`src/rtl/spi_arb.sv`:
```
// Round-robin arbiter that time-shares one spi_drv master between NUM_REQ requesters:
// grants one command at a time, runs the start_cmd/spi_drv_rdy handshake, returns the rx word.
module spi_arb #(
    parameter  int NUM_REQ     = 4,
    parameter  int SPI_MAXLEN  = 32,
    parameter  int GAP_CYCLES  = 8,
    parameter  int ACK_TIMEOUT = 16,
    localparam int NW          = $clog2(SPI_MAXLEN) + 1,
    localparam int IDW         = $clog2(NUM_REQ)
) (
    input  logic                          clk,
    input  logic                          sresetn,
    input  logic [NUM_REQ-1:0]            req_valid,
    input  logic [NUM_REQ*NW-1:0]         req_n_clks,
    input  logic [NUM_REQ*SPI_MAXLEN-1:0] req_tx_data,
    output logic [NUM_REQ-1:0]            req_ack,
    output logic [NUM_REQ-1:0]            rsp_valid,
    output logic                          rsp_err,
    output logic [SPI_MAXLEN-1:0]         rsp_rx_data,
    output logic                          start_cmd,
    input  logic                          spi_drv_rdy,
    output logic [NW-1:0]                 n_clks,
    output logic [SPI_MAXLEN-1:0]         tx_data,
    input  logic [SPI_MAXLEN-1:0]         rx_miso,
    output logic [IDW-1:0]                grant_id,
    output logic                          busy
);
    localparam int GW = $clog2(GAP_CYCLES + 2);
    localparam int TW = $clog2(ACK_TIMEOUT + 1);
    localparam int SW = IDW + 1;

    typedef enum logic [1:0] {
        S_IDLE,
        S_LAUNCH,
        S_BUSY,
        S_DONE
    } state_t;

    state_t                  state_q, state_d;
    logic [IDW-1:0]          rr_ptr_q, rr_ptr_d;
    logic [IDW-1:0]          grant_q, grant_d;
    logic [NW-1:0]           n_clks_q, n_clks_d;
    logic [SPI_MAXLEN-1:0]   tx_data_q, tx_data_d;
    logic                    start_q, start_d;
    logic [NUM_REQ-1:0]      req_ack_q, req_ack_d;
    logic [NUM_REQ-1:0]      rsp_valid_q, rsp_valid_d;
    logic                    rsp_err_q, rsp_err_d;
    logic [SPI_MAXLEN-1:0]   rsp_data_q, rsp_data_d;
    logic [GW-1:0]           gap_q, gap_d;
    logic [TW-1:0]           to_cnt_q, to_cnt_d;
    logic                    rsp_sent_q, rsp_sent_d;
    logic                    busy_q, busy_d;

    logic [NW-1:0]           req_len  [NUM_REQ];
    logic [SPI_MAXLEN-1:0]   req_word [NUM_REQ];

    for (genvar g = 0; g < NUM_REQ; g++) begin : g_unpack
        assign req_len[g]  = req_n_clks[g*NW +: NW];
        assign req_word[g] = req_tx_data[g*SPI_MAXLEN +: SPI_MAXLEN];
    end

    // First requesting index at or above rr_ptr, wrapping modulo NUM_REQ.
    logic           win_found;
    logic [IDW-1:0] win_id;
    logic [SW-1:0]  cand;

    always_comb begin
        win_found = 1'b0;
        win_id    = '0;
        cand      = '0;
        for (int i = 0; i < NUM_REQ; i++) begin
            cand = {1'b0, rr_ptr_q} + SW'(i);
            if (cand >= SW'(NUM_REQ)) cand = cand - SW'(NUM_REQ);
            if (!win_found && req_valid[cand[IDW-1:0]]) begin
                win_found = 1'b1;
                win_id    = cand[IDW-1:0];
            end
        end
    end

    logic bad_len;
    assign bad_len = (req_len[win_id] == '0) || (req_len[win_id] > NW'(SPI_MAXLEN));

    // NOTE: every *_d gets its hold/idle value first so no path leaves it unassigned (no latches).
    always_comb begin
        state_d     = state_q;
        rr_ptr_d    = rr_ptr_q;
        grant_d     = grant_q;
        n_clks_d    = n_clks_q;
        tx_data_d   = tx_data_q;
        start_d     = start_q;
        req_ack_d   = '0;
        rsp_valid_d = '0;
        rsp_err_d   = rsp_err_q;
        rsp_data_d  = rsp_data_q;
        gap_d       = gap_q;
        to_cnt_d    = to_cnt_q;
        rsp_sent_d  = rsp_sent_q;

        unique case (state_q)
            S_IDLE: begin
                if (gap_q != '0) begin
                    gap_d = gap_q - 1'b1;
                end else if (spi_drv_rdy && win_found) begin
                    req_ack_d[win_id] = 1'b1;
                    grant_d           = win_id;
                    n_clks_d          = req_len[win_id];
                    tx_data_d         = req_word[win_id];
                    rr_ptr_d          = (win_id == IDW'(NUM_REQ - 1)) ? '0 : win_id + 1'b1;
                    to_cnt_d          = '0;
                    if (bad_len) begin
                        // Rejected commands report one cycle later so ack and rsp never coincide.
                        state_d    = S_DONE;
                        rsp_sent_d = 1'b0;
                    end else begin
                        state_d = S_LAUNCH;
                        start_d = 1'b1;
                    end
                end
            end
            S_LAUNCH: begin
                if (!spi_drv_rdy) begin
                    start_d = 1'b0;
                    state_d = S_BUSY;
                end else if (to_cnt_q == TW'(ACK_TIMEOUT - 1)) begin
                    start_d              = 1'b0;
                    state_d              = S_DONE;
                    rsp_valid_d[grant_q] = 1'b1;
                    rsp_err_d            = 1'b1;
                    rsp_data_d           = '0;
                    rsp_sent_d           = 1'b1;
                end else begin
                    to_cnt_d = to_cnt_q + 1'b1;
                end
            end
            S_BUSY: begin
                if (spi_drv_rdy) begin
                    state_d              = S_DONE;
                    rsp_valid_d[grant_q] = 1'b1;
                    rsp_err_d            = 1'b0;
                    rsp_data_d           = rx_miso;
                    rsp_sent_d           = 1'b1;
                end
            end
            S_DONE: begin
                if (!rsp_sent_q) begin
                    rsp_valid_d[grant_q] = 1'b1;
                    rsp_err_d            = 1'b1;
                    rsp_data_d           = '0;
                    rsp_sent_d           = 1'b1;
                end else begin
                    state_d = S_IDLE;
                    gap_d   = GW'(GAP_CYCLES);
                end
            end
            default: state_d = S_IDLE;
        endcase
    end

    assign busy_d = (state_d != S_IDLE) || (gap_d != '0);

    // NOTE: state registers use non-blocking assignments so all flops update from pre-edge values.
    always_ff @(posedge clk or negedge sresetn) begin
        if (!sresetn) begin
            state_q     <= S_IDLE;
            rr_ptr_q    <= '0;
            grant_q     <= '0;
            n_clks_q    <= '0;
            tx_data_q   <= '0;
            start_q     <= 1'b0;
            req_ack_q   <= '0;
            rsp_valid_q <= '0;
            rsp_err_q   <= 1'b0;
            rsp_data_q  <= '0;
            gap_q       <= '0;
            to_cnt_q    <= '0;
            rsp_sent_q  <= 1'b0;
            busy_q      <= 1'b0;
        end else begin
            state_q     <= state_d;
            rr_ptr_q    <= rr_ptr_d;
            grant_q     <= grant_d;
            n_clks_q    <= n_clks_d;
            tx_data_q   <= tx_data_d;
            start_q     <= start_d;
            req_ack_q   <= req_ack_d;
            rsp_valid_q <= rsp_valid_d;
            rsp_err_q   <= rsp_err_d;
            rsp_data_q  <= rsp_data_d;
            gap_q       <= gap_d;
            to_cnt_q    <= to_cnt_d;
            rsp_sent_q  <= rsp_sent_d;
            busy_q      <= busy_d;
        end
    end

    assign req_ack     = req_ack_q;
    assign rsp_valid   = rsp_valid_q;
    assign rsp_err     = rsp_err_q;
    assign rsp_rx_data = rsp_data_q;
    assign start_cmd   = start_q;
    assign n_clks      = n_clks_q;
    assign tx_data     = tx_data_q;
    assign grant_id    = grant_q;
    assign busy        = busy_q;

endmodule

```
`config.mk`:
```
export PLATFORM = asap7
export DESIGN_NAME = spi_arb
export DESIGN_NICKNAME = d
export VERILOG_FILES = /design/src/rtl/spi_arb.sv
export SDC_FILE = /design/constraint.sdc
export NUM_CORES = 1
export LEC_CHECK = 0
export BUFFER_PORTS_ARGS = -buffer_cell BUFx2_ASAP7_75t_R
export CORE_MARGIN = 1
export CORE_UTILIZATION = 49
export CORNER = WC
export DETAILED_ROUTE_END_ITERATION = 8
export PLACE_DENSITY = 0.84
export SYNTH_ARGS = -nofsm -noshare
export SYNTH_HDL_FRONTEND = slang
export SYNTH_SLANG_ARGS = --single-unit
```
`constraint.sdc`:
```
# times in ps, capacitances in fF
create_clock -name clk -period 590 [get_ports clk]
set_input_delay 118 -clock clk [delete_from_list [all_inputs] [get_ports clk]]
set_output_delay 118 -clock clk [all_outputs]
set_load 0.5 [all_outputs]
```
==> results of run 1 <==
-- kinds of logic after synthesis --
| kind of cell | count (synthesis) |
|---|---|
| buffers and inverters | 144 |
| flip-flops | 97 |
| XOR/XNOR | 1 |
| AO/OA/AOI/OAI | 189 |
| AND/OR/NAND/NOR | 140 |
| other | 1 |
-- final cells by class --
| cell class | count | area, sq um | share of cell area |
|---|---|---|---|
| Clock inverter | 6 | 1.31 | 0.0121 |
| Multi-Input combinational cell | 330 | 36.0 | 0.331 |
| Clock buffer | 10 | 1.12 | 0.0103 |
| Tie cell | 97 | 4.24 | 0.0390 |
| Sequential cell | 97 | 36.8 | 0.338 |
| Inverter | 104 | 4.55 | 0.0418 |
| Tap cell | 94 | 2.74 | 0.0252 |
| Timing Repair Buffer | 295 | 22.0 | 0.203 |
-- how the worst min path moves through the flow --
stage                             endpoint  slack (ps)
2_1_floorplan          rsp_err$_DFFE_PN0P_          81
3_3_place_gp           rsp_err$_DFFE_PN0P_          86
3_5_place_dp           rsp_err$_DFFE_PN0P_          87
4_1_cts        rsp_rx_data[25]$_DFFE_PN0P_          37
5_1_grt        rsp_rx_data[25]$_DFFE_PN0P_          30
6_report       rsp_rx_data[31]$_DFFE_PN0P_          41
-- registers in the layout, indices dropped and copies added, names as in the netlist --
register,flops
state_q,2
gap_q,4
busy,1
n_clks,6
rsp_rx_data,32
rr_ptr_q,2
req_ack,4
tx_data,32
rsp_valid,4
to_cnt_q,5
rsp_err,1
rsp_sent_q,1
start_cmd,1
grant_id,2
-- through the flow --
stage | worst slack, ps | util | cells
2_1_floorplan | 73.5 | - | 668
6_report | 33.9 | 0.672 | 1033
3_3_place_gp | 29.1 | 0.657 | 1017
3_5_place_dp | 23.0 | 0.657 | 1017
4_1_cts | 37.3 | 0.672 | 1033
5_1_grt | 20.2 | 0.672 | 1033
-- cells in the final DEF (no fill, tap or decap), types with 7 or more instances in the layout --
cell,count
AO32x1,24
NAND2x1,13
INVx1,104
AO21x1,67
BUFx2,284
OA21x2,7
AND2x2,59
BUFx4,10
AO22x1,42
DFFASRHQNx1,97
AO211x2,12
OR3x1,19
AND4x1,16
AND3x1,22
TIEHIx1,97
AO221x1,14
-- power by group --
| part | internal, uW | total, uW | switching (uW) |
|---|---|---|---|
| sequential | 231 | 260 | 28.1 |
| combinational | 202 | 387 | 184 |
| clock | 33.5 | 90.5 | 56.9 |
| total | 467 | 737 | 269 |
-- routing by layer --
| layer | global-route usage | vias up |
|---|---|---|
| M7 | 0 | - |
| M4 | 0.0589 | 152 |
| M2 | 0.257 | 3612 |
| M6 | 0 | 0 |
| M3 | 0.214 | 650 |
| M1 | - | 2634 |
| M5 | 0.0492 | 0 |
-- worst register-to-register path, stage by stage, from the launching register on --
cell and delay, ps:
DFFASRHQNx1 131, AND3x1 41, AOI221x1 42, BUFx2 67, AND4x1 55, AO211x2 47, AND3x1 54, AND5x1 65
OR3x1 25
==> results_dict.tcl, run 1 <==
set metrics [dict create \
    yosysWarnings 1 \
    worstHoldPathType "in -> reg" \
    setup_viol 0 \
    initial_core_util 0.497 \
    grt_pass1_vias 6610 \
    top_layer "M5" \
    synth_area_leaders "DFFASRHQNx1, AO21x1, AO22x1, AND2x2, INVx1" \
    synth_comb_area_leader "compound AO/OA/AOI/OAI gates" \
    max_freq_mhz 1800 \
    drt-initial-drc-count 229 \
    crit_start "rr_ptr_q[0]$_DFFE_PN0P_" \
    synthArstFlopShare 1.00 \
    synth_xor_area_frac 0.00200 \
    ir_drop_mv 2.01 \
    antenna_cells 0 \
    port_buffers 273 \
    crit_top_cell "AND3x1" \
    reg2reg_to "start_cmd$_DFFE_PN0P_" \
    wl_m3_um 915 \
    synth_cell_types 31 \
    yosys.area.top_type_share 0.458 \
    critPathRequiredTime_ps 660 \
    clock_sinks 97 \
    ff2ff_setup_slack_ps 34 \
    synth_fa_ha_area_frac 0 \
    synth_area_sq_um 80.3 \
    maxSlewViolCount 0 \
    path_class "reg -> reg" \
    yosys.area_share.simple 0.160 \
    path_delay_family "simple AND/OR/NAND/NOR gates" \
    holdBufCountCts 0 \
    ios 274 \
    power.density_nw_per_um2 6780 \
    cts_tree "done" \
    fillCellCount 868 \
    core_area_sq_um 162 \
    period_minus_slack_ps 556 \
    slew_headroom 0.105 \
    detail_route.wirelength_mm 2.13 \
    synth_most_common_cell "INVx1" \
    clk_pin_slew_ps 48 \
    first_pass_iters 4 \
    worstSetupPathDepth 8 \
    crit_path_cell_trace "AND3x1 > AOI221x1 > BUFx2 > AND4x1 > AO211x2 > AND3x1 > AND5x1 > OR3x1" \
    end_kind "flip-flop" \
    wl_m4_um 379 \
    stdcell_area_sq_um 109 \
    fin_skew_ps 8.28 \
    hp-start "rx_miso[31]" \
    fin_crit_sh 0.942 \
    hpwl_mm 1.70 \
    status "finished clean" \
    post-route-drc-count 0 \
    area_growth_pct 35.4 \
    ys.flop_type "DFFASRHQNx1" \
    post_dp_cell_area_sq_um 106 \
    critPathLaunchType "flip-flop" \
    crit_slowest_cell "DFFASRHQNx1" \
    grt_remaining_overflow 0 \
    synthTopCellsByCount "INVx1, DFFASRHQNx1, AO21x1" \
    avgRoutedWirePerCell_um 2.07 \
    synth_cells 572 \
    worstPathArrival_ps 626 \
    critical_path.max_stage_delay_ps 131 \
    path_buf_inv 1 \
    via_count 7048 \
    clk_latency_ps 99 \
    cts.path.max_buffers 2 \
    r2r_cells 8 \
    grt_pass1_wl_mm 3.21 \
    max_cap_viol_count 0 \
    hold_violations 0 \
    finalNetCount 1125 \
    clock-root-buffer "BUFx4" \
    htreeDepth 3 \
    rows 47 \
    whs_path_depth 2 \
    synth-compound-area-share 0.286 \
    drive_gt1_frac 0.430 \
    routed_via_density 6.82 \
    ant_nets 0 \
    synth_area_per_cell_sq_um 0.140 \
    postCtsSetupBuffers 0 \
    m2Wirelength_um 672 \
    cts-buffers-inserted 9 \
    die_h_um 14.8 \
    globalplace.congestion 0.591 \
    crit_path_end "start_cmd$_DFFE_PN0P_" \
    seq_area_frac_synth 0.458 \
    tightest_slew_ps 286 \
    ys_ff_latch 97 \
    fin_total_pwr_uw 737 \
    gr-usage-all-layers 0.117 \
    die_width_um 14.8 \
    cts_resized 0 \
    r2r-start "rr_ptr_q[0]$_DFFE_PN0P_" \
    die_area_sq_um 219 \
    whs_ps 41.2 \
    rsz0062_at_grt "false" \
    finalSetupTns_ps 0 \
    p_leak_uw 1.02 \
    path_max_fanout 13 \
    yosys.area.top_type "DFFASRHQNx1" \
    grt_max_degree 70 \
]
Power figures use the tool's default switching activity.
==> run 2: changes to the inputs <==
CORE_UTILIZATION = 50   (was 49)
PLACE_DENSITY = 0.85   (was 0.84)
==> run 2 against run 1 <==
  * Core utilization increased by 1.9 points
  * Die area decreased by 1.7%
  * First-iteration DRC count decreased by 12%
  * Critical path type unchanged
  * Cell area decreased by 0.24%
==> results_dict.tcl, run 2 (same netlist as run 1, synthesis figures left out) <==
set metrics [dict create \
    dp.cells 1014 \
    avgRoutedWirePerCell_um 2.07 \
    p_sw_uw 270 \
    rsz0062_at_grt "false" \
    combPwrFrac 0.524 \
    fin_skew_ps 7.93 \
    max_freq_mhz 1840 \
    r2r_cells 8 \
    p_leak_uw 1.02 \
    ff2ff_setup_slack_ps 45 \
    post-route-drc-count 0 \
    cts_resized 0 \
    initial_core_util 0.512 \
    ant_nets 0 \
    globalplace.congestion 0.578 \
    first_pass_iters 4 \
    cts_tree "done" \
    p_sw_frac 0.366 \
    fillCellCount 867 \
    antenna_cells 0 \
    cts-buffers-inserted 9 \
    holdBufCountCts 0 \
    end_kind "flip-flop" \
    p_int_uw 465 \
    maxSlewViolCount 0 \
    worstHoldPathType "in -> reg" \
    period_minus_slack_ps 545 \
    hold_violations 0 \
    die_area_sq_um 215 \
    clkPwrFrac 0.124 \
    max_cap_viol_count 0 \
    holdPathEnd "rsp_rx_data[31]$_DFFE_PN0P_" \
    whs_path_depth 2 \
    grt_max_degree 58 \
    grt_pass1_vias 6516 \
    ios 274 \
    die_width_um 14.7 \
    cts.path.max_buffers 2 \
    multi_input_area_sq_um 36.0 \
    rows 46 \
    tightest_slew_ps 277 \
    gr-usage-all-layers 0.118 \
    drive_gt1_frac 0.430 \
    r2r-start "rr_ptr_q[1]$_DFFE_PN0P_" \
    m4_usage 0.0653 \
    detail_route.wirelength_mm 2.14 \
    port_buffers 273 \
    fin_crit_sh 0.923 \
    clk_pin_slew_ps 48 \
    routed_via_density 6.81 \
    worstPathArrival_ps 639 \
    grt_use_m3 0.203 \
    finalSetupTns_ps 0 \
    die_h_um 14.7 \
    path_max_fanout 38 \
    ir_drop_mv 1.95 \
    finalCoreUtilization 0.691 \
    hpwl_mm 1.71 \
    core_area_sq_um 157 \
    regArea_sq_um 36.8 \
    hp-start "rx_miso[31]" \
    htreeDepth 3 \
    via_count 7012 \
    power.density_nw_per_um2 6790 \
    critPathRequiredTime_ps 685 \
    clock-root-buffer "BUFx4" \
    drt-initial-drc-count 202 \
    reg2reg_to "tx_data[29]$_DFFE_PN0P_" \
    path_class "reg -> reg" \
    finalNetCount 1124 \
    status "finished clean" \
    grt_pass1_wl_mm 3.23 \
    clock_sinks 97 \
    fin_cells 1030 \
    fin_total_pwr_uw 736 \
    power_frac_seq 0.352 \
    grt-busiest-layer "M2" \
    clk_latency_ps 98 \
    m2_usage 0.264 \
    setup_ws_ps 45.5 \
    area_growth_pct 35.0 \
    mostFrequentLayoutCell "BUFx2" \
    setup_viol 0 \
    dp_slack_ps 30.7 \
    critPathLaunchType "flip-flop" \
    final_cell_mix "BUFx2, INVx1, DFFASRHQNx1, TIEHIx1, AO21x1" \
    postCtsSetupBuffers 0 \
    slew_headroom 0.134 \
    grt_remaining_overflow 0 \
]
## run 2: changes by cell type in the layout (fill, tap and decap cells not counted)
| cell | before | now |
|---|---|---|
| BUFx6f | 6 | 3 |
| BUFx2 | 284 | 285 |
| CKINVDCx5p33 | 2 | 1 |
| BUFx3 | 4 | 3 |
| INVx5 | 0 | 1 |
| BUFx5 | 0 | 2 |
| CKINVDCx6p67 | 1 | 2 |
| INVx6 | 2 | 1 |
## run 2: cell type report
type                    instances  area share
inverters                     104      0.0419
flip-flops and latches         97       0.339
tie cells                      97      0.0391
clock inverters                 6      0.0122
repair buffers                294       0.201
clock buffers                  10      0.0104
well taps                      92      0.0247
multi-input cells             330       0.331
## run 2: power by group through the flow
stage               registers [uW]  clock network [uW]  logic [uW]
detailed placement             264                   0         385
global placement               263                   0         381
floorplan                      259                   0         276
CTS                            259                91.7         386
global route                   263                96.9         407
finish                         259                91.2         386
## run 2: worst max-delay path, cell delays in order (launching register included)
cell         delay (ps)
DFFASRHQNx1         127
AND2x2               50
AO21x2               40
AO221x2              81
BUFx6f               58
AND2x2               45
OR3x1                42
OA211x2              53
AO21x1               34
## run 2: metal layers
layer | wire, um | share of wire | vias up
M7 | 0 | 0 | -
M6 | 0 | 0 | 0
M5 | 175 | 0.082 | 0
M4 | 423 | 0.20 | 158
M3 | 875 | 0.41 | 649
M2 | 661 | 0.31 | 3573
M1 | - | - | 2632
## run 2: worst max path at each step
stage                                 start                      end
detailed placement             req_valid[0]    start_cmd$_DFFE_PN0P_
finish              rr_ptr_q[1]$_DFFE_PN0P_  tx_data[29]$_DFFE_PN0P_
global route        rr_ptr_q[0]$_DFFE_PN0P_   tx_data[0]$_DFFE_PN0P_
floorplan                      req_valid[0]  tx_data[16]$_DFFE_PN0P_
CTS                 rr_ptr_q[1]$_DFFE_PN0P_    start_cmd$_DFFE_PN0P_
global placement               req_valid[0]    start_cmd$_DFFE_PN0P_
## run 2: stage by stage
step | hold slack, ps | instance area, sq um
global route | 32.1 | 108
finish | 40.3 | 108
detailed placement | 87.9 | 106
CTS | 37.7 | 108
floorplan | 81.5 | 84.5
global placement | 86.3 | 106
